The PDK used here is ASAP7 with modified .lib files: the timing, capacitance and power values were changed, while the .lef, .gds and wire RC files are unchanged. All results below are for the modified .lib, and differ from what the original PDK gives.

$ cat src/rtl/branch_predictor.sv
`default_nettype none
// branch_predictor: gshare predictor with a speculative GHR, mispredict recovery and counters.
// Rev 1.0
module branch_predictor #(
  parameter int INDEX_BITS = 6,
  parameter int GHR_BITS   = 4
) (
  input  logic                  clk,
  input  logic                  rst_n,
  input  logic [31:0]           pc_F,
  input  logic                  branch_F,
  input  logic                  stall,
  input  logic                  flush,
  output logic                  prediction_F,
  output logic [INDEX_BITS-1:0] pred_index_F,
  output logic [GHR_BITS-1:0]   pred_ghr_F,
  input  logic                  update_en_E,
  input  logic [INDEX_BITS-1:0] update_index_E,
  input  logic [GHR_BITS-1:0]   update_ghr_E,
  input  logic                  prediction_E,
  input  logic                  actual_outcome_E,
  output logic [15:0]           branch_count,
  output logic [15:0]           mispredict_count
);

  localparam int          ENTRIES = 1 << INDEX_BITS;
  localparam logic [15:0] CNT_MAX = 16'hFFFF;

  logic [1:0]            pht [ENTRIES];
  logic [GHR_BITS-1:0]   ghr;
  logic [GHR_BITS-1:0]   recover_ghr;
  logic [GHR_BITS-1:0]   spec_ghr;
  logic [INDEX_BITS-1:0] idx;
  logic                  mispredict;
  logic                  fetch_shift;
  logic                  unused_pc;

  assign idx          = pc_F[INDEX_BITS+1:2] ^ INDEX_BITS'(ghr);
  assign prediction_F = branch_F & pht[idx][1];
  assign pred_index_F = idx;
  assign pred_ghr_F   = ghr;
  assign unused_pc    = ^{pc_F[31:INDEX_BITS+2], pc_F[1:0]};

  assign mispredict  = update_en_E & (prediction_E != actual_outcome_E);
  assign fetch_shift = branch_F & ~stall & ~flush;

  generate
    if (GHR_BITS == 1) begin : g_ghr_single
      logic unused_ghr;
      assign recover_ghr = actual_outcome_E;
      assign spec_ghr    = prediction_F;
      assign unused_ghr  = ^update_ghr_E;
    end else begin : g_ghr_multi
      assign recover_ghr = {update_ghr_E[GHR_BITS-2:0], actual_outcome_E};
      assign spec_ghr    = {ghr[GHR_BITS-2:0], prediction_F};
    end
  endgenerate

  // Training writes the counter Fetch may be reading; Fetch sees the old value this cycle.
  always_ff @(posedge clk or negedge rst_n) begin
    if (!rst_n) begin
      for (int i = 0; i < ENTRIES; i++) pht[i] <= 2'b01;
    end else if (update_en_E) begin
      if (actual_outcome_E && (pht[update_index_E] != 2'b11))
        pht[update_index_E] <= pht[update_index_E] + 2'b01;
      else if (!actual_outcome_E && (pht[update_index_E] != 2'b00))
        pht[update_index_E] <= pht[update_index_E] - 2'b01;
    end
  end

  // Recovery outranks the speculative shift: the Fetch branch is being squashed.
  always_ff @(posedge clk or negedge rst_n) begin
    if (!rst_n)           ghr <= '0;
    else if (mispredict)  ghr <= recover_ghr;
    else if (fetch_shift) ghr <= spec_ghr;
  end

  always_ff @(posedge clk or negedge rst_n) begin
    if (!rst_n) begin
      branch_count     <= '0;
      mispredict_count <= '0;
    end else begin
      if (update_en_E && (branch_count != CNT_MAX))
        branch_count <= branch_count + 16'd1;
      if (mispredict && (mispredict_count != CNT_MAX))
        mispredict_count <= mispredict_count + 16'd1;
    end
  end

endmodule
`default_nettype wire

$ cat config.mk
export PLATFORM = asap7
export DESIGN_NAME = branch_predictor
export DESIGN_NICKNAME = d
export VERILOG_FILES = /design/src/rtl/branch_predictor.sv
export SDC_FILE = /design/constraint.sdc
export NUM_CORES = 1
export LEC_CHECK = 0
export BUFFER_PORTS_ARGS = -buffer_cell BUFx4_ASAP7_75t_R
export CORE_UTILIZATION = 45
export CORNER = WC
export CTS_CLUSTER_DIAMETER = 40
export DETAILED_ROUTE_END_ITERATION = 8
export GPL_TIMING_DRIVEN = 0
export PLACE_DENSITY_LB_ADDON = 0.05
export SETUP_SLACK_MARGIN = 2.0
export SLEW_MARGIN = 20
export SYNTH_ARGS = -nofsm -noshare
export SYNTH_HDL_FRONTEND = slang
export SYNTH_SLANG_ARGS = --single-unit
export TNS_END_PERCENT = 10
export WC_NLDM_LIB_FILES = /design/modified/asap7sc7p5t_AO_RVT_SS_nldm_211120.lib /design/modified/asap7sc7p5t_INVBUF_RVT_SS_nldm_220122.lib /design/modified/asap7sc7p5t_OA_RVT_SS_nldm_211120.lib /design/modified/asap7sc7p5t_SIMPLE_RVT_SS_nldm_211120.lib /design/modified/asap7sc7p5t_SEQ_RVT_SS_nldm_220123.lib
$ cat constraint.sdc
# times in ps, capacitances in fF
create_clock -name clk -period 520 [get_ports clk]
set_clock_uncertainty 5 [all_clocks]
set_input_delay 52 -clock clk [delete_from_list [all_inputs] [get_ports clk]]
set_output_delay 52 -clock clk [all_outputs]
set_load 2 [all_outputs]
$ cat asap7_excerpts/config.mk
# From asap7/config.mk (excerpt)
# A value set with ?= is a default, which the design's own settings replace.
export DONT_USE_CELLS          = *x1p*_ASAP7* *xp*_ASAP7*
export DONT_USE_CELLS          += SDF* ICG*
export IO_PLACER_H             ?= M4
export IO_PLACER_V             ?= M5
export PLACE_DENSITY ?= 0.60
export MIN_ROUTING_LAYER       ?= M2
export MIN_CLK_ROUTING_LAYER   ?= M4
export MAX_ROUTING_LAYER       ?= M7
$ cat asap7_excerpts/tech.lef
# From asap7/lef/asap7_tech_1x_201209.lef (excerpt)
LAYER M1
  TYPE ROUTING ;
  DIRECTION VERTICAL ;
  PITCH 0.036 ;
  WIDTH 0.018 ;
END M1
LAYER M2
  TYPE ROUTING ;
  DIRECTION HORIZONTAL ;
  WIDTH 0.018 ;
  PITCH 0.045 0.036 ;
END M2
LAYER M3
  TYPE ROUTING ;
  DIRECTION VERTICAL ;
  PITCH 0.036 ;
  WIDTH 0.018 ;
END M3
LAYER M4
  TYPE ROUTING ;
  DIRECTION HORIZONTAL ;
  PITCH 0.048 ;
  WIDTH 0.024 ;
END M4
LAYER M5
  TYPE ROUTING ;
  DIRECTION VERTICAL ;
  PITCH 0.048 ;
  WIDTH 0.024 ;
END M5
LAYER M6
  TYPE ROUTING ;
  DIRECTION HORIZONTAL ;
  PITCH 0.064 ;
  WIDTH 0.032 ;
END M6
LAYER M7
  TYPE ROUTING ;
  DIRECTION VERTICAL ;
  PITCH 0.064 ;
  WIDTH 0.032 ;
  TYPE ROUTING ;
  DIRECTION VERTICAL ;
END M7
# From asap7/lef/asap7sc7p5t_28_R_1x_220121a.lef (excerpt)
SITE asap7sc7p5t
  CLASS CORE ;
  SIZE 0.054 BY 0.270 ;
END asap7sc7p5t
$ cat asap7_excerpts/setRC.tcl
# From asap7/setRC.tcl (excerpt)
# kohm/um and fF/um, for estimates until the routed wires are extracted.
set_layer_rc -layer M2 -resistance 4.62311E-02 -capacitance 1.84542E-01
set_layer_rc -layer M3 -resistance 3.63251E-02 -capacitance 1.53955E-01
set_layer_rc -layer M4 -resistance 2.03083E-02 -capacitance 1.89434E-01
set_layer_rc -layer M5 -resistance 1.93005E-02 -capacitance 1.71593E-01
set_layer_rc -layer M6 -resistance 1.18619E-02 -capacitance 1.76146E-01
set_layer_rc -layer M7 -resistance 1.25311E-02 -capacitance 1.47030E-01
set_wire_rc -signal -resistance 3.23151E-02 -capacitance 1.73323E-01
set_wire_rc -clock -resistance 5.13971E-02 -capacitance 1.44549E-01
$ cat asap7_excerpts/modified/cells.lib
/* Modified .lib (not the original ASAP7 values) */
/* An excerpt, not the whole library; the values are the modified ones that the flow read. It holds,
   for a selection of cell families, the type with the most total area after synthesis of the first
   run. Some cells of the worst setup path after synthesis of the first run are included. Some of
   that path's arcs have their delay table, with only the index points near the path's slews and
   loads. The other tables are samples, cut to their first index points. Units and nominal
   conditions, the same in each file, are given once. Everything else is left out. */
/* /design/modified/asap7sc7p5t_AO_RVT_SS_nldm_211120.lib (modified) */
library (asap7sc7p5t_AO_RVT_SS_nldm_211120) {
  delay_model : table_lookup;
  capacitive_load_unit (1,ff);
  leakage_power_unit : "1pW";
  time_unit : "1ps";
  voltage_unit : "1V";
  nom_voltage : 0.63;
  lu_table_template (delay_template_7x7_x1) {
    variable_1 : input_net_transition;
    variable_2 : total_output_net_capacitance;
  }
  power_lut_template (power_template_7x7_x1) {
    variable_1 : input_transition_time;
    variable_2 : total_output_net_capacitance;
  }
  cell (AOI21x1_ASAP7_75t_R) {
    area : 0.11664;
    leakage_power () {
      value : 3129.17;
    }
    pin (Y) {
      direction : output;
      function : "(!A1 * !B) + (!A2 * !B)";
      max_capacitance : 23.04;
      timing () {
        related_pin : "A1";
        timing_sense : negative_unate;
        timing_type : combinational;
        cell_rise (delay_template_7x7_x1) {
          index_1 ("5, 10, 20");
          index_2 ("0.36, 0.72, 1.44");
          values ( \
            "10.4787, 12.6173, 16.7351", \
            "11.5131, 13.6673, 17.8447", \
            "13.4706, 15.7299, 19.9294" \
          );
        }
      }
      internal_power () {
        related_pin : "B";
        when : "(!A1 * !A2)";
        rise_power (power_template_7x7_x1) {
          index_1 ("5, 10");
          index_2 ("0.36, 0.72, 1.44");
          values ( \
            "0.130424, 0.132021, 0.133574", \
            "0.128176, 0.129023, 0.131221" \
          );
        }
      }
    }
    pin (A1) {
      direction : input;
      capacitance : 0.957388;
    }
    pin (A2) {
      direction : input;
      capacitance : 0.823377;
    }
    pin (B) {
      direction : input;
      capacitance : 0.991706;
    }
  }
}
/* /design/modified/asap7sc7p5t_INVBUF_RVT_SS_nldm_220122.lib (modified) */
library (asap7sc7p5t_INVBUF_RVT_SS_nldm_211120) {
  lu_table_template (delay_template_7x7_x1) {
    variable_1 : input_net_transition;
    variable_2 : total_output_net_capacitance;
  }
  cell (BUFx2_ASAP7_75t_R) {
    area : 0.0729;
    leakage_power () {
      value : 3074.02;
    }
    pin (Y) {
      direction : output;
      function : "A";
      max_capacitance : 92.16;
    }
    pin (A) {
      direction : input;
      capacitance : 0.69897;
    }
  }
  cell (BUFx4f_ASAP7_75t_R) {
    area : 0.11664;
    pin (Y) {
      direction : output;
      function : "A";
      max_capacitance : 184.32;
      timing () {
        related_pin : "A";
        timing_sense : positive_unate;
        timing_type : combinational;
        cell_fall (delay_template_7x7_x1) {
          index_1 ("20, 40");
          index_2 ("2.88, 5.76, 11.52");
          values ( \
            "28.9446, 33.1298, 40.3183", \
            "35.3266, 39.5555, 46.7387" \
          );
        }
      }
    }
    pin (A) {
      direction : input;
      capacitance : 1.30908;
    }
  }
  cell (INVx1_ASAP7_75t_R) {
    area : 0.04374;
    leakage_power () {
      value : 982.95;
    }
    pin (Y) {
      direction : output;
      function : "!A";
      max_capacitance : 46.08;
    }
    pin (A) {
      direction : input;
      capacitance : 0.607704;
    }
  }
  cell (INVx4_ASAP7_75t_R) {
    area : 0.08748;
    pin (Y) {
      direction : output;
      function : "!A";
      max_capacitance : 184.32;
      timing () {
        related_pin : "A";
        timing_sense : negative_unate;
        timing_type : combinational;
        cell_rise (delay_template_7x7_x1) {
          index_1 ("20, 40");
          index_2 ("5.76, 11.52");
          values ( \
            "16.5604, 24.4713", \
            "22.1497, 30.8712" \
          );
        }
      }
    }
    pin (A) {
      direction : input;
      capacitance : 2.27949;
    }
  }
}
/* /design/modified/asap7sc7p5t_OA_RVT_SS_nldm_211120.lib (modified) */
library (asap7sc7p5t_OA_RVT_SS_nldm_211120) {
  lu_table_template (delay_template_7x7_x1) {
    variable_1 : input_net_transition;
    variable_2 : total_output_net_capacitance;
  }
  power_lut_template (power_template_7x7_x1) {
    variable_1 : input_transition_time;
    variable_2 : total_output_net_capacitance;
  }
  cell (OA211x2_ASAP7_75t_R) {
    area : 0.11664;
    leakage_power () {
      value : 2491.64;
    }
    pin (Y) {
      direction : output;
      function : "(A1 * B * C) + (A2 * B * C)";
      max_capacitance : 92.16;
      timing () {
        related_pin : "A2";
        timing_sense : positive_unate;
        timing_type : combinational;
        cell_fall (delay_template_7x7_x1) {
          index_1 ("5, 10, 20");
          index_2 ("1.44, 2.88");
          values ( \
            "33.5795, 37.8032", \
            "34.5045, 38.7243", \
            "36.1924, 40.4023" \
          );
        }
      }
      internal_power () {
        related_pin : "C";
        when : "(!A1 * A2 * B)";
        rise_power (power_template_7x7_x1) {
          index_1 ("5, 10, 20");
          index_2 ("1.44, 2.88");
          values ( \
            "0.113921, 0.116907", \
            "0.113386, 0.11638", \
            "0.112442, 0.115674" \
          );
        }
      }
    }
    pin (A1) {
      direction : input;
      capacitance : 0.457043;
    }
    pin (A2) {
      direction : input;
      capacitance : 0.486217;
    }
    pin (B) {
      direction : input;
      capacitance : 0.368591;
    }
    pin (C) {
      direction : input;
      capacitance : 0.378908;
    }
  }
}
/* /design/modified/asap7sc7p5t_SIMPLE_RVT_SS_nldm_211120.lib (modified) */
library (asap7sc7p5t_SIMPLE_RVT_SS_nldm_211120) {
  lu_table_template (delay_template_7x7_x1) {
    variable_1 : input_net_transition;
    variable_2 : total_output_net_capacitance;
  }
  cell (AND3x1_ASAP7_75t_R) {
    area : 0.08748;
    leakage_power () {
      value : 1583.19;
    }
    pin (Y) {
      direction : output;
      function : "(A * B * C)";
      max_capacitance : 46.08;
    }
    pin (A) {
      direction : input;
      capacitance : 0.581588;
    }
    pin (B) {
      direction : input;
      capacitance : 0.541801;
    }
    pin (C) {
      direction : input;
      capacitance : 0.540964;
    }
  }
  cell (AND4x1_ASAP7_75t_R) {
    area : 0.10206;
    pin (Y) {
      direction : output;
      function : "(A * B * C * D)";
      max_capacitance : 46.08;
      timing () {
        related_pin : "D";
        timing_sense : positive_unate;
        timing_type : combinational;
        cell_rise (delay_template_7x7_x1) {
          index_1 ("10, 20");
          index_2 ("0.72, 1.44");
          values ( \
            "40.5184, 46.4346", \
            "42.2496, 48.1813" \
          );
        }
      }
    }
    pin (A) {
      direction : input;
      capacitance : 0.586245;
    }
    pin (B) {
      direction : input;
      capacitance : 0.541597;
    }
    pin (C) {
      direction : input;
      capacitance : 0.537748;
    }
    pin (D) {
      direction : input;
      capacitance : 0.55807;
    }
  }
  cell (NAND2x1_ASAP7_75t_R) {
    area : 0.08748;
    leakage_power () {
      value : 2070.4;
    }
    pin (Y) {
      direction : output;
      function : "(!A) + (!B)";
      max_capacitance : 46.08;
      timing () {
        related_pin : "B";
        timing_sense : negative_unate;
        timing_type : combinational;
        cell_rise (delay_template_7x7_x1) {
          index_1 ("10, 20, 40");
          index_2 ("0.72, 1.44, 2.88");
          values ( \
            "13.263, 17.9676, 26.9448", \
            "16.6706, 21.2037, 30.2736", \
            "21.9502, 27.9183, 37.2614" \
          );
        }
      }
    }
    pin (A) {
      direction : input;
      capacitance : 1.02664;
    }
    pin (B) {
      direction : input;
      capacitance : 1.02613;
    }
  }
  cell (NOR2x1_ASAP7_75t_R) {
    area : 0.08748;
    leakage_power () {
      value : 2245.2;
    }
    pin (Y) {
      direction : output;
      function : "(!A * !B)";
      max_capacitance : 46.08;
    }
    pin (A) {
      direction : input;
      capacitance : 0.959009;
    }
    pin (B) {
      direction : input;
      capacitance : 0.974767;
    }
  }
  cell (NOR3x1_ASAP7_75t_R) {
    area : 0.16038;
    pin (Y) {
      direction : output;
      function : "(!A * !B * !C)";
      max_capacitance : 46.08;
      timing () {
        related_pin : "A";
        timing_sense : negative_unate;
        timing_type : combinational;
        cell_fall (delay_template_7x7_x1) {
          index_1 ("20, 40, 80");
          index_2 ("0.72, 1.44, 2.88");
          values ( \
            "12.3432, 15.0267, 20.3232", \
            "16.369, 20.029, 25.7481", \
            "22.1761, 27.1863, 35.0075" \
          );
        }
      }
    }
    pin (A) {
      direction : input;
      capacitance : 1.26138;
    }
    pin (B) {
      direction : input;
      capacitance : 1.22273;
    }
    pin (C) {
      direction : input;
      capacitance : 1.1767;
    }
  }
  cell (OR3x1_ASAP7_75t_R) {
    area : 0.08748;
    leakage_power () {
      value : 2307.34;
    }
    pin (Y) {
      direction : output;
      function : "(A) + (B) + (C)";
      max_capacitance : 46.08;
      timing () {
        related_pin : "C";
        timing_sense : positive_unate;
        timing_type : combinational;
        cell_fall (delay_template_7x7_x1) {
          index_1 ("20, 40");
          index_2 ("1.44, 2.88, 5.76");
          values ( \
            "45.0754, 52.9301, 66.3984", \
            "48.264, 56.0919, 69.5934" \
          );
        }
      }
    }
    pin (A) {
      direction : input;
      capacitance : 0.61508;
    }
    pin (B) {
      direction : input;
      capacitance : 0.572211;
    }
    pin (C) {
      direction : input;
      capacitance : 0.572795;
    }
  }
  cell (TIEHIx1_ASAP7_75t_R) {
    area : 0.04374;
    leakage_power () {
      value : 2.56174;
    }
    pin (H) {
      direction : output;
      function : "1";
    }
  }
  cell (XNOR2x2_ASAP7_75t_R) {
    area : 0.16038;
    leakage_power () {
      value : 5215.14;
    }
    pin (Y) {
      direction : output;
      function : "(A * B) + (!A * !B)";
      max_capacitance : 92.16;
      timing () {
        related_pin : "A";
        timing_sense : positive_unate;
        timing_type : combinational;
        when : "B";
        cell_rise (delay_template_7x7_x1) {
          index_1 ("5, 10, 20");
          index_2 ("1.44, 2.88");
          values ( \
            "23.8472, 28.2482", \
            "24.8368, 29.2394", \
            "26.7874, 31.1819" \
          );
        }
      }
    }
    pin (A) {
      direction : input;
      capacitance : 1.24502;
    }
    pin (B) {
      direction : input;
      capacitance : 1.18513;
    }
  }
}
/* /design/modified/asap7sc7p5t_SEQ_RVT_SS_nldm_220123.lib (modified) */
library (asap7sc7p5t_SEQ_RVT_SS_nldm_220123) {
  lu_table_template (delay_template_7x7) {
    variable_1 : input_net_transition;
    variable_2 : total_output_net_capacitance;
  }
  power_lut_template (passive_power_template_7x1) {
    variable_1 : input_transition_time;
  }
  cell (DFFASRHQNx1_ASAP7_75t_R) {
    area : 0.37908;
    leakage_power () {
      value : 4484.92;
    }
    pin (QN) {
      direction : output;
      function : "IQN";
      max_capacitance : 46.08;
      timing () {
        related_pin : "CLK";
        timing_sense : non_unate;
        timing_type : rising_edge;
        cell_rise (delay_template_7x7) {
          index_1 ("5, 10, 20");
          index_2 ("0.72, 1.44, 2.88");
          values ( \
            "61.083, 67.6689, 78.5898", \
            "62.575, 69.1729, 80.0905", \
            "65.5868, 72.191, 83.1101" \
          );
        }
      }
    }
    pin (CLK) {
      direction : input;
      capacitance : 0.447001;
      internal_power () {
        when : "(!D * !RESETN * !SETN * !QN)";
        rise_power (passive_power_template_7x1) {
          index_1 ("5, 10");
          values ( \
            "0.203777, 0.202268" \
          );
        }
      }
    }
    pin (D) {
      direction : input;
      capacitance : 0.543645;
    }
    pin (RESETN) {
      direction : input;
      capacitance : 0.725146;
    }
    pin (SETN) {
      direction : input;
      capacitance : 1.0572;
    }
    ff (IQN,IQNN) {
      clear : "!SETN";
      clocked_on : "CLK";
      next_state : "!D";
      preset : "!RESETN";
    }
  }
}
(results with the modified .lib)
==> After elaboration in Yosys (flattened, before gate mapping) <==
Index checks and enable logic that the tools add are counted.
{ "totals": {"register_bits": 164, "inputBits": 50} }
{ "op_classes": {"addsub": 4, "n_lt_le_gt_ge": 3, "eq_ne": 4, "n_mux": 14, "bitwise_logic": 9, "reduce_logical": 10} }
{ "op_table": {"columns": ["cell", "n"], "rows": [
  ["$bwmux 128", 2],
  ["$mux 128", 2],
  ["$add 16x1->16 const B", 2],
  ["$ne 16x16->1 const B", 2],
  ["$bmux 2 s6", 2],
  ["$ge 7x7->1 const B", 2],
  ["$not 6->7", 2],
  ["$demux 2 s6", 1],
  ["$mux 2", 5],
  ["$mux 4", 2],
  ["$lt 7x1->1 const B", 1],
  ["$reduce_bool 2->1", 3],
  ["$xor 6x4->6", 1],
  ["$logic_and 1x1->1", 5],
  ["$and 1x1->1", 4],
  ["$add 2x1->2 const B", 1],
  ["$ne 2x2->1 const B", 1],
  ["$not 1->1", 2],
  ["$reduce_and 2->1", 1],
  ["$sub 2x1->2 const B", 1],
  ["$logic_not 1->1", 1],
  ["$ne 1x1->1", 1]
]} }

==> Logic depth before layout (Yosys ltp) <==
Gate-level depths: netlist of the first run.
{ "logic_depth": {"ltp_word": 8, "ltp_mapped": 14, "ltp_nobuf": 10} }

==> Least setup slack after synthesis of the first run <==
Ideal clock, no wire load.
{ "synth_timing": {"kind": "input -> register", "start": "input update_index_E[0]", "end": "register pht[113] in the netlist's numbering", "setup_ps": 26.6, "arrival_time_ps": 487.4, "setup_slack_ps": 1.0, "path_stages": 13, "cell_sequence": "BUFx6f > INVx4 > BUFx2 > OR3x1 > AND4x1 > NOR3x1 > OR4x1 > OR3x1 > BUFx6f > BUFx4f > OA211x2 > NAND2x1 > OA21x2"} }
{ "synth_between": {"elab_chain_cells": 8, "elab_cells_between_ends": 21, "classes_between": "add/sub (2); order compare (2); eq/ne (1); mux (9); bitwise (1); reduce/logical (6)"} }
{ "synth_rtl": {"columns": ["element", "line_no", "source"], "rows": [
  ["from (decl)", "18", "input logic [INDEX_BITS-1:0] update_index_E,"],
  ["$not 6->7 (implied by the code) (*)", null, null],
  ["$bmux 2 s6 (tied with other cells)", null, null],
  ["$mux 2 (implied by the code) / $logic_and 1x1->1 (equally long branches)", null, null],
  ["$mux 2, on equally long branches", null, null],
  ["$sub 2x1->2 (tied with other cells)", "67", "pht[update_index_E] <= pht[update_index_E] - 2'b01;"],
  ["$bwmux 128 (tied with other cells)", "67", null],
  ["$mux 128 / $reduce_bool 2->1 (equally long branches)", null, null],
  ["$mux 128 / $reduce_and 2->1 (equally long branches)", null, null],
  ["to (signal, indexed assignment)", "65", "pht[update_index_E] <= pht[update_index_E] + 2'b01;"],
  ["to (signal, indexed assignment)", "67", null],
  ["to (decl)", "29", "logic [1:0] pht [ENTRIES];"]
]} }
Mark *: on every way between the ends. The rest lies on a longest branch, timed or not. The select of a mux whose other input is x is not followed.
A chain may end at the register's enable or synchronous reset.

==> Final worst setup path of the first run <==
{ "layout_timing": {"start": "register ghr[0] (netlist: pred_ghr_F[0])", "end": "output prediction_F"} }
{ "layout_between": {"elab_chain_cells": 6} }
{ "layout_rtl": {"columns": ["element", "line_no", "source"], "rows": [
  ["from (decl)", "30", "logic [GHR_BITS-1:0] ghr;"],
  ["from (signal assigned)", "74", "else if (mispredict) ghr <= recover_ghr;"],
  ["from (signal assigned)", "75", "else if (fetch_shift) ghr <= spec_ghr;"],
  ["$xor 6x4->6", "38", "assign idx = pc_F[INDEX_BITS+1:2] ^ INDEX_BITS'(ghr);"],
  ["$not 6->7 (implied by the code)", "39", "assign prediction_F = branch_F & pht[idx][1];"],
  ["$bmux 2 s6", "39", null],
  ["$mux 2 (implied by the code) (2 in series)", "39", null],
  ["$and 1x1->1", "39", null],
  ["to (decl)", "14", "output logic prediction_F,"]
]} }
No other way between the ends. The select of a mux whose other input is x is not followed.

==> The excerpt's cells in the synthesized netlist of the first run <==
{ "synth_cells_by_type": {"columns": ["cell_type", "n", "total_area_um2"], "rows": [
  ["DFFASRHQNx1", 164, 62.169],
  ["AOI21x1", 83, 9.681],
  ["OA211x2", 82, 9.564],
  ["NAND2x1", 82, 7.173],
  ["AND3x1", 81, 7.086],
  ["OR3x1", 77, 6.736],
  ["BUFx2", 69, 5.030],
  ["INVx1", 92, 4.024],
  ["XNOR2x2", 22, 3.528],
  ["AND4x1", 20, 2.041],
  ["NOR2x1", 18, 1.575],
  ["BUFx4f", 11, 1.283],
  ["NOR3x1", 3, 0.481],
  ["INVx4", 1, 0.087],
  ["TIEHIx1", 1, 0.044],
  ["types not in the excerpt (24)", 364, 38.856],
  ["all cells", 1170, 159.359]
]} }

==> Worst setup path after synthesis of the first run, arc by arc <==
Ideal clock, no wire load.
{ "synth_launch": {"kind": "input -> register", "input_arrival_ps": 52.0} }
{ "synth_arcs": {"columns": ["cell_type", "arc", "edge_in_out", "input_transition_ps", "output_load_fF", "arc_delay_ps", "t_out_ps"], "rows": [
  ["BUFx6f", "A->Y", "fall->fall", 0.0, 9.11, 26.0, 78.0],
  ["INVx4", "A->Y", "fall->rise", 20.7, 6.39, 17.6, 95.7],
  ["BUFx2", "A->Y", "rise->rise", 23.3, 7.53, 47.6, 143.2],
  ["OR3x1", "B->Y", "rise->rise", 54.0, 0.56, 28.5, 171.7],
  ["AND4x1", "D->Y", "rise->rise", 12.6, 1.26, 45.4, 217.1],
  ["NOR3x1", "A->Y", "rise->fall", 28.1, 0.57, 13.3, 230.4],
  ["OR4x1", "C->Y", "fall->fall", 15.3, 1.66, 57.2, 287.6],
  ["OR3x1", "C->Y", "fall->fall", 28.1, 2.09, 49.9, 337.5],
  ["BUFx6f", "A->Y", "fall->fall", 28.1, 9.46, 35.5, 373.0],
  ["BUFx4f", "A->Y", "fall->fall", 21.4, 4.86, 32.3, 405.3],
  ["OA211x2", "A2->Y", "fall->fall", 17.9, 2.05, 37.6, 442.9],
  ["NAND2x1", "B->Y", "fall->rise", 19.1, 1.34, 20.3, 463.2],
  ["OA21x2", "A1->Y", "rise->rise", 31.0, 0.54, 24.3, 487.4]
]} }
{ "synth_capture": {"arrival_time_ps": 487.4, "required_ps": 488.4, "setup_slack_ps": 1.0} }

(results with the modified .lib)
==> results.sh, run 1 <==
export IMPL_final_util_pct=54.12
export IMPL_fin_tns_setup_ps=-1305
export IMPL_power_leakage_nw=2873
export IMPL_outcome="finished, violations left"
export IMPL_final_area_um2=189.5
export IMPL_hold_path_class="in2async"
export IMPL_ys_warn_count=1
export IMPL_hold_violations=0
export IMPL_gp_congestion=0.6515
export IMPL_crit_fanout=10
export IMPL_fill_cells=1967
export IMPL_synth_cells=1170
export IMPL_wl_per_cell_um=3.192
export IMPL_htree_num_levels=4
export IMPL_rows=69
export IMPL_insertion_delay_ps=136
export IMPL_core_um2=350.1
export IMPL_slew_viol_final=0
export IMPL_slew_headroom_pct=43.63
export IMPL_drc_errors=0
export IMPL_finalNetCount=1510
export IMPL_p_comb_share_pct=35.9
export IMPL_ir_drop_mv=2.214
export IMPL_finalPower_w=0.0009924
export IMPL_drtPass1Iterations=4
export IMPL_postPlaceCellArea_um2=178.0
export IMPL_synth_main_ff_cell="DFFASRHQNx1"
export IMPL_fmax_mhz=1527
export IMPL_grt_max_degree=57
export IMPL_cts_buffer_depth=2
export IMPL_fin_ws_ps=-135.1
export IMPL_dp_cells=1537
export IMPL_first_global_vias=11231
export IMPL_clock_sinks=164
export IMPL_start_kind="flip-flop"
export IMPL_p_switching_w=0.0003960
export IMPL_io_buffers=64
export IMPL_drt_iter0_drc=338
export IMPL_ys_seq_elements=164
export IMPL_routed_wl_um=5142
export IMPL_grt_pass1_wl_um=7224
export IMPL_power_share_clock_pct=24.4
export IMPL_clk_pin_slew_ps=25
export IMPL_violations="setup timing"
export IMPL_crit_type="reg2out"
export IMPL_setup_violations=99
export IMPL_via_per_inst=8.251
export IMPL_ff2ff_setup_slack_ps=-16
export IMPL_critical_path_required_ps=463
export IMPL_stdcell_count=1611
export IMPL_die_area_um2=433.4
export IMPL_grt_usage_pct=14.10
export IMPL_rr_worst_depth=11
export IMPL_initial_core_util_pct=45.52
export IMPL_chipHeight_um=20.82
export IMPL_rsz0062_at_grt="true"
export IMPL_r2r_start="pht[1]"
export IMPL_crit_start="pred_ghr_F[0]"
export IMPL_worstReg2RegEnd="pht[121]"
export IMPL_seq_power_share_pct=39.6
export IMPL_tritoncts="done"
export IMPL_diodes=0
export IMPL_ant_nets=0
export IMPL_grt_overflow=0
export IMPL_avgSynthCellArea_um2=0.1362
export IMPL_async_flop_share_pct=100.0
export IMPL_maxCapViolations=0
export IMPL_die_w_um=20.82
export IMPL_root_buffer="BUFx4"
export IMPL_arrival_ps=598
export IMPL_hpwl_um=3591
export IMPL_end_kind="primary output"
export IMPL_fin_crit_sh_pct=126.0
export IMPL_vias=13293
export IMPL_synth_cell_types=39
export IMPL_io_pins=93
export IMPL_swShare_pct=39.90
export IMPL_worst_slew_pin_slew_ps=180.4
export IMPL_layout_drive_gt1_share_pct=33.40
export IMPL_power_density_nw_per_um2=5237
export IMPL_synthesis_area_um2=159.4
export IMPL_synth_yosys_seq_area_share_pct=39.01
export IMPL_min_period_ps=655.1
export IMPL_cts_buffers_inserted=17
export IMPL_p_int_w=0.0005935
export IMPL_syn2layout_area_growth_pct=18.90
==> cell type report <==
class,count,area [um2],share of cell area [%]
multi-input combinational,818,85.67,45.21
inverter,94,4.228,2.231
buffer,92,9.360,4.940
timing repair buffer,108,11.08,5.848
clock buffer,26,5.234,2.762
timing repair inverter,1,0.05832,0.03078
tap,138,4.024,2.124
sequential,164,62.17,32.81
clock inverter,6,0.4811,0.2539
tie,164,7.173,3.786
==> cells in the final DEF, fill, tap and decap left out, types with 6 or more instances in the layout <==
master,instances
OA21x2,36
OA211x2,82
AND5x1,10
OA31x2,9
NAND3x1,8
AOI21x1,83
INVx1,91
OR4x1,23
BUFx2,79
BUFx4f,9
AND4x1,20
BUFx4,64
BUFx6f,23
BUFx10,17
OR2x2,14
NAND2x1,77
OAI22x1,8
AO21x1,87
XNOR2x2,22
OR3x1,77
BUFx3,24
TIEHIx1,164
NOR2x1,18
DFFASRHQNx1,164
AND2x2,72
AND3x1,81
NAND2x2,6
OAI21x1,52
==> critical path, stage by stage, from the launching register on <==
cell	delay, ps
DFFASRHQNx1	89
XOR2x2	51
INVx2	25
BUFx2	57
OA211x2	49
OR3x1	44
NAND3x1	29
AO33x2	46
NOR3x1	16
AND2x2	32
BUFx6f	24
==> through the flow <==
stage	hold WS, ps	setup WS, ps
finish	5.477	-135.1
global route	-2.498	-149.6
CTS	4.835	-133.3
detailed placement	61.70	-150.4
global placement	61.10	-154.2
floorplan	12.30	2.382
==> layer usage <==
metal  GRT usage [%]  vias up  wire, um
M1                 -     4551         -
M2             33.71     7600      1870
M3             28.18     1040      2495
M4             4.955       97       679
M5             2.043        5        89
M6                 0        0         8
M7                 0        -         0
==> cells in the mapped netlist (2+ instances only) <==
cell type    count  share of area (%)
NOR2x1          18               0.99
OA31x2           9                1.2
AND5x1          10               0.73
BUFx2           69                3.2
OA21x2          36                2.3
DFFASRHQNx1    164                 39
INVx1           92                2.5
OAI22x1          8               0.73
AOI211x1         3               0.33
OA211x2         82                6.0
NAND3x1          8               0.81
AND3x1          81                4.4
BUFx6f           5               0.46
AO32x1           4               0.29
OR3x1           77                4.2
AOI21x1         83                6.1
NAND2x1         82                4.5
XOR2x2           5               0.50
OAI21x1         52                3.8
BUFx3            8               0.44
AO21x1          87                4.8
AO31x2           2               0.29
AO221x1          5               0.46
XNOR2x2         22                2.2
NOR3x1           3               0.30
BUFx4f          11               0.81
AND2x2          73                4.0
AND4x1          20                1.3
OR5x1            2               0.15
OR4x1           23                1.5
OR2x2           15               0.82
OA22x2           4               0.37
==> power by group through the flow <==
stage	logic (W)	registers (W)	clock network, W
3_3_place_gp	0.000328	0.000399	0
3_5_place_dp	0.000332	0.000398	0
2_1_floorplan	0.000247	0.000383	0
6_report	0.000357	0.000393	0.000242
5_1_grt	0.000369	0.000397	0.000254
4_1_cts	0.000345	0.000393	0.000245
==> registers in the layout, summed over array words and instances, names as in the netlist <==
signal and count:
mispredict_count 16, pred_ghr_F 4, branch_count 16, pht 128
==> repair_timing <==
action                                  in CTS  in global routing
endpoints found under the hold margin      100                  0
hold buffers                                20                  0
endpoints found under the setup margin     130                133
pin swaps                                    9                 57
setup buffers                                5                 11
gates cloned                                 4                  3
==> worst max path at each step <==
stage | endpoint | slack [ps] | cells after the start
finish | prediction_F | -135 | 10
global route | prediction_F | -150 | 11
CTS | prediction_F | -133 | 11
detailed placement | pht[112] | -150 | 14
global placement | pht[90] | -154 | 14
floorplan | pht[88] | 2 | 13
==> cells by family (layout without fill, tap and decap cells) <==
| family | after synthesis | in the layout | synth area share (%) |
|---|---|---|---|
| buffers and inverters | 187 | 327 | 7.475 |
| AO/OA/AOI/OAI | 378 | 378 | 26.94 |
| AND/OR/NAND/NOR | 413 | 413 | 23.82 |
| flip-flops | 164 | 164 | 39.01 |
| other | 1 | 164 | 0.02745 |
| XOR/XNOR | 27 | 27 | 2.717 |
Power figures use the tool's default switching activity.
==> inputs of run 2 (changes only) <==
- ABC_AREA: default -> 1
- CORE_UTILIZATION: 45 -> 50
(results with the modified .lib)
==> run 2 against run 1 <==
The run still ends with setup timing unresolved; synthesized cell count rose by 26%; clock power grew 12%; highest routed layer is now M5; global-route usage fell by 0.57 points; setup slack improved by 68 ps; first-iteration DRC count decreased by 36%; critical path depth grew 1; non-clock buffer count fell by 31; largest cell class unchanged; critical path type unchanged; area after synthesis rose by 14%; final area increased by 11%; critical endpoint unchanged; clock-buffer cell count decreased by 2; die area rose by 2.7%.
==> results.sh, run 2 <==
export IMPL_crit_path_end="prediction_F"
export IMPL_via_per_inst=7.338
export IMPL_grt_overflow=0
export IMPL_hpwl_um=3604
export IMPL_top_regs="pht: 128 flops, branch_count: 16 flops, mispredict_count: 16 flops"
export IMPL_clk_pin_slew_ps=27
export IMPL_chipHeight_um=21.10
export IMPL_ys_warn_count=1
export IMPL_diodes=0
export IMPL_fmax_mhz=1705
export IMPL_io_buffers=63
export IMPL_multiInputGateArea_um2=100.1
export IMPL_critical_path_required_ps=463
export IMPL_hold_violations=0
export IMPL_cts_buffers_inserted=17
export IMPL_die_w_um=21.10
export IMPL_crit_start="pred_ghr_F[0]"
export IMPL_rr_worst_depth=12
export IMPL_yosysTopAreaCellShare_pct=34.09
export IMPL_synth_cells=1474
export IMPL_initial_core_util_pct=50.62
export IMPL_io_pins=93
export IMPL_cts_buffer_depth=2
export IMPL_drtPass1Iterations=4
export IMPL_htree_num_levels=4
export IMPL_seqCellArea_um2=62.17
export IMPL_regMostFlops="pht"
export IMPL_crit_type="reg2out"
export IMPL_postPlaceCellArea_um2=201.4
export IMPL_hold_path_class="in2async"
export IMPL_p_comb_share_pct=37.0
export IMPL_swShare_pct=44.53
export IMPL_worstReg2RegEnd="pht[35]"
export IMPL_setup_violations=1
export IMPL_cpPeakStageDelay_ps=96
export IMPL_final_common_cell="NOR2x1"
export IMPL_root_buffer="BUFx4"
export IMPL_routed_wl_um=4980
export IMPL_ff2ff_setup_slack_ps=29
export IMPL_min_period_ps=586.6
export IMPL_core_um2=360.3
export IMPL_first_global_vias=12350
export IMPL_power_density_nw_per_um2=4249
export IMPL_worst_slew_pin_slew_ps=202.7
export IMPL_rows=70
export IMPL_fin_crit_sh_pct=112.8
export IMPL_insertion_delay_ps=135
export IMPL_rsz0062_at_grt="true"
export IMPL_arrival_ps=530
export IMPL_slew_viol_final=0
export IMPL_seq_power_share_pct=32.7
export IMPL_die_area_um2=445.1
export IMPL_violations="setup timing"
export IMPL_vias=13913
export IMPL_synth_main_ff_cell="DFFASRHQNx1"
export IMPL_clock_sinks=164
export IMPL_grt_usage_pct=13.53
export IMPL_synthesis_area_um2=182.4
export IMPL_crit_slowest_cell="DFFASRHQNx1"
export IMPL_finalNetCount=1793
export IMPL_tritoncts="done"
export IMPL_fin_tns_setup_ps=-66.59
export IMPL_power_share_clock_pct=30.3
export IMPL_async_flop_share_pct=100.0
export IMPL_p_int_w=0.0004935
export IMPL_maxCapViolations=0
export IMPL_gp_congestion=0.6401
export IMPL_start_kind="flip-flop"
export IMPL_outcome="finished, violations left"
export IMPL_grt_max_degree=51
export IMPL_grt_pass1_wl_um=7326
export IMPL_p_switching_w=0.0003985
export IMPL_yosysMostFrequentCell="NOR2x1"
export IMPL_drt_iter0_drc=218
export IMPL_synth_yosys_seq_area_share_pct=34.09
export IMPL_final_area_um2=210.7
export IMPL_crit_fanout=8
export IMPL_drc_errors=0
export IMPL_yosysTopAreaCell="DFFASRHQNx1"
export IMPL_ir_drop_mv=2.179
export IMPL_synth_cell_types=32
export IMPL_synthTopCellsByArea="DFFASRHQNx1 (34%), OAI21x1 (18%), NOR2x1 (15%), INVx1 (6.6%), AOI21x1 (5.6%)"
export IMPL_syn2layout_area_growth_pct=15.52
export IMPL_fin_hold_ws_ps=9.606
export IMPL_synthTopCellsByCount="NOR2x1 (303), INVx1 (277), OAI21x1 (274)"
export IMPL_final_cell_mix="NOR2x1 (303), INVx1 (276), OAI21x1 (274), DFFASRHQNx1 (164), TIEHIx1 (164)"
export IMPL_layout_drive_gt1_share_pct=15.49
export IMPL_r2r_start="pht[99]"
export IMPL_end_kind="primary output"
export IMPL_wl_per_cell_um=2.627
export IMPL_power_leakage_nw=3030
export IMPL_avgSynthCellArea_um2=0.1237
export IMPL_largest_reg_flops=128
export IMPL_ant_nets=0
export IMPL_fill_cells=2064
export IMPL_slew_headroom_pct=36.66
export IMPL_path_cells="XOR2x2 -> BUFx6f -> BUFx3 -> OA21x2 -> AO221x1 -> AOI21x1 -> NOR2x1 -> NOR2x1 -> OAI21x1 -> INVx2 -> BUFx6f"
export IMPL_finalPower_w=0.0008950
export IMPL_ys_seq_elements=164
export IMPL_fin_ws_ps=-66.59
run 2: changes by cell type after synthesis, sizes merged, moves of 15 or more:
cell,delta
XNOR2,-18
AND3,-58
AND4,-15
OR3,-75
AO21,-53
OR4,-23
NOR3,+45
OAI21,+222
NOR2,+285
OA211,-76
INV,+185
AND2,-64
run 2: cells by family after synthesis:
family / synth area share (%)
simple gates: 25.18
compound gates: 28.13
buf+inv: 10.99
flops: 34.09
xor+xnor: 1.583
other cells: 0.02398
run 2: power by group through the flow:
stage,Clock (W),Sequential (W),Combinational [W]
after floorplan,0,0.000291,0.000242
after global routing,0.000282,0.000295,0.000347
final,0.000271,0.000293,0.000331
after detailed placement,0,0.000297,0.000322
after CTS,0.000273,0.000293,0.000329
after global placement,0,0.000298,0.000317
run 2: per-stage QoR:
| stage | std cells | util, % | setup slack (ps) |
|---|---|---|---|
| 2_1_floorplan | 1637 | - | 39.77 |
| 3_3_place_gp | 1840 | 55.52 | -56.23 |
| 3_5_place_dp | 1843 | 55.91 | -55.13 |
| 4_1_cts | 1896 | 58.46 | -71.38 |
| 5_1_grt | 1896 | 58.47 | -83.60 |
| 6_report | 1896 | 58.47 | -66.59 |
run 2: final cells by class:
class,instances,area share [%]
tap,140,1.938
timing repair buffer,87,4.540
buffer,82,3.813
inverter,279,5.862
multi-input combinational,948,47.52
sequential,164,29.51
clock inverter,8,0.6782
tie,164,3.405
clock buffer,24,2.734
run 2: worst max-delay path: cells and delay by family (launching register included):
family          cells  cell delay (ps)
flops               1               96
simple gates        2               33
xor+xnor            1               53
buf+inv             4              105
compound gates      4              101
run 2: worst min-delay path by stage:
stage                          from                    to  slack (ps)  cells after the start
6_report                      rst_n  mispredict_count[14]          10                      5
5_1_grt                       rst_n  mispredict_count[15]           6                      5
4_1_cts                       rst_n  mispredict_count[14]           7                      5
3_5_place_dp   mispredict_count[15]  mispredict_count[15]          57                      1
3_3_place_gp   mispredict_count[15]  mispredict_count[15]          58                      1
2_1_floorplan                 rst_n                pht[0]          12                      0
run 2: timing repair:
item,in CTS,in global routing
hold buffers,14,0
setup buffers,6,0
pin swaps,5,2
gates cloned,1,0
endpoints found under the setup margin,2,1
endpoints found under the hold margin,126,0
run 2: layer usage:
layer,wire length (um),up-vias,track usage (%)
M2,1773,7971,30.97
M1,-,5010,-
M5,109,0,2.544
M3,2603,843,29.13
M6,0,0,0
M7,0,-,0
M4,495,89,3.021
==> inputs of run 3 (changes only) <==
- HOLD_SLACK_MARGIN: default -> 15.0
(results with the modified .lib)
==> run 3 against run 2 <==
The flow still finishes with violations (setup timing); non-clock buffer count is 5 higher; highest routed layer unchanged; core utilization is 0.10 points higher; power is 0.15% higher; largest power group unchanged; register-to-register slack worse by 8 ps; final area is 0.17% higher; maximum frequency hardly changed.
==> results.sh, run 3 (same netlist as run 2, synthesis figures left out) <==
export IMPL_grt_max_degree=51
export IMPL_clk_pin_slew_ps=27
export IMPL_drc_errors=0
export IMPL_final_util_pct=58.58
export IMPL_rsz0062_at_grt="true"
export IMPL_p_comb_share_pct=37.0
export IMPL_clock_sinks=164
export IMPL_cts_buffers_inserted=17
export IMPL_grt_pass1_wl_um=7328
export IMPL_largest_reg_flops=128
export IMPL_drt_iter0_drc=205
export IMPL_dp_cells=1843
export IMPL_hold_path_class="in2reg"
export IMPL_htree_num_levels=4
export IMPL_via_per_inst=7.304
export IMPL_die_area_um2=445.1
export IMPL_seq_power_share_pct=32.7
export IMPL_regMostFlops="pht"
export IMPL_tritoncts="done"
export IMPL_core_um2=360.3
export IMPL_multiInputGateArea_um2=100.1
export IMPL_root_buffer="BUFx4"
export IMPL_initial_core_util_pct=50.62
export IMPL_postPlaceCellArea_um2=201.4
export IMPL_grt_usage_pct=13.54
export IMPL_final_cell_mix="NOR2x1 (303), INVx1 (276), OAI21x1 (274), DFFASRHQNx1 (164), TIEHIx1 (164)"
export IMPL_crit_slowest_cell="DFFASRHQNx1"
export IMPL_outcome="finished, violations left"
export IMPL_rows=70
export IMPL_hold_violations=0
export IMPL_io_buffers=63
export IMPL_stdcell_count=1901
export IMPL_drtPass1Iterations=4
export IMPL_die_w_um=21.10
export IMPL_swShare_pct=44.57
export IMPL_top_regs="pht: 128 flops, branch_count: 16 flops, mispredict_count: 16 flops"
export IMPL_fmax_mhz=1705
export IMPL_chipHeight_um=21.10
export IMPL_vias=13885
export IMPL_slew_viol_final=0
export IMPL_insertion_delay_ps=135
export IMPL_power_density_nw_per_um2=4247
export IMPL_first_global_vias=12360
export IMPL_diodes=0
export IMPL_critical_path_top_delay_family="buffers and inverters"
export IMPL_final_area_um2=211.0
export IMPL_setup_violations=1
export IMPL_crit_fanout=8
export IMPL_p_switching_w=0.0003995
export IMPL_cts_buffer_depth=2
export IMPL_slew_headroom_pct=36.29
export IMPL_cpPeakStageDelay_ps=96
export IMPL_final_common_cell="NOR2x1"
export IMPL_grt_overflow=0
export IMPL_fill_cells=2065
export IMPL_post_place_ws_ps=-55.13
export IMPL_p_int_w=0.0004938
export IMPL_worst_slew_pin_slew_ps=203.9
export IMPL_path_cells="XOR2x2 -> BUFx6f -> BUFx3 -> OA21x2 -> AO221x1 -> AOI21x1 -> NOR2x1 -> NOR2x1 -> OAI21x1 -> INVx2 -> BUFx6f"
export IMPL_critical_path_required_ps=463
export IMPL_arrival_ps=529
export IMPL_finalNetCount=1798
export IMPL_min_period_ps=586.5
export IMPL_syn2layout_area_growth_pct=15.72
export IMPL_fin_hold_ws_ps=23.14
export IMPL_start_kind="flip-flop"
export IMPL_end_kind="primary output"
export IMPL_crit_type="reg2out"
export IMPL_gp_congestion=0.6401
export IMPL_seqCellArea_um2=62.17
export IMPL_layout_drive_gt1_share_pct=15.73
export IMPL_maxCapViolations=0
export IMPL_wl_per_cell_um=2.621
export IMPL_ir_drop_mv=2.182
export IMPL_violations="setup timing"
export IMPL_fin_crit_sh_pct=112.8
export IMPL_power_leakage_nw=3038
export IMPL_power_share_clock_pct=30.3
export IMPL_fin_ws_ps=-66.46
export IMPL_io_pins=93
export IMPL_hpwl_um=3604
export IMPL_routed_wl_um=4983
export IMPL_ant_nets=0
export IMPL_cp_num_buf_inv=4
run 3: changes by cell type in the layout (fill, tap and decap cells not counted):
| cell | before | now |
|---|---|---|
| BUFx2 | 50 | 55 |
run 3: area by class of cell:
type,count,area share (%)
inverter,279,5.852
tap,140,1.935
timing repair buffer,92,4.705
tie,164,3.399
clock buffer,24,2.729
clock inverter,8,0.6771
sequential,164,29.46
buffer,82,3.807
multi-input combinational,948,47.44
run 3: worst reg2reg max path, delay by kind of cell (launching register included):
kind	cells	stage delay [ps]
buffers and inverters	6	176
AO/OA/AOI/OAI	5	115
flip-flops	1	96
XOR/XNOR	1	53
AND/OR/NAND/NOR	2	34
run 3: power by group through the flow:
| stage | sequential (W) | clock, W | combinational, W |
|---|---|---|---|
| floorplan | 0.000291 | 0 | 0.000242 |
| global placement | 0.000298 | 0 | 0.000317 |
| detailed placement | 0.000297 | 0 | 0.000322 |
| CTS | 0.000293 | 0.000273 | 0.000329 |
| global route | 0.000295 | 0.000282 | 0.000347 |
| finish | 0.000293 | 0.000272 | 0.000332 |
run 3: repair_timing:
| item | in CTS | in global routing |
|---|---|---|
| pin swaps | 5 | 2 |
| hold buffers | 16 | 3 |
| endpoints found under the hold margin | 126 | 3 |
| setup endpoints to repair | 2 | 1 |
| setup buffers | 6 | 0 |
| gates cloned | 1 | 0 |
run 3: metal layers:
| layer | track usage [%] | vias up | routed length (um) |
|---|---|---|---|
| M7 | 0 | - | 0 |
| M6 | 0 | 0 | 0 |
| M5 | 2.544 | 0 | 109 |
| M4 | 3.021 | 91 | 482 |
| M3 | 29.14 | 828 | 2600 |
| M2 | 30.98 | 7946 | 1790 |
| M1 | - | 5020 | - |
run 3: per-stage QoR:
| stage | setup TNS [ps] | power (W) |
|---|---|---|
| after CTS | -71.38 | 0.0008951 |
| after floorplan | 0 | 0.0005327 |
| after global placement | -5505 | 0.0006146 |
| after global routing | -83.71 | 0.0009244 |
| final | -66.46 | 0.0008963 |
| after detailed placement | -5374 | 0.0006180 |
run 3: final timing paths:
path	endpoint	depth (start not counted)	slack [ps]	start
worst max-delay path	prediction_F	11	-66	pred_ghr_F[0]
worst min-delay path	pht[104]	6	23	update_en_E
worst max register to register	pred_ghr_F[0]	14	21	pred_ghr_F[0]
worst min register to register	mispredict_count[15]	1	58	mispredict_count[15]
max in group asynchronous	pht[40]	8	258	rst_n
min in group asynchronous	mispredict_count[14]	6	32	rst_n
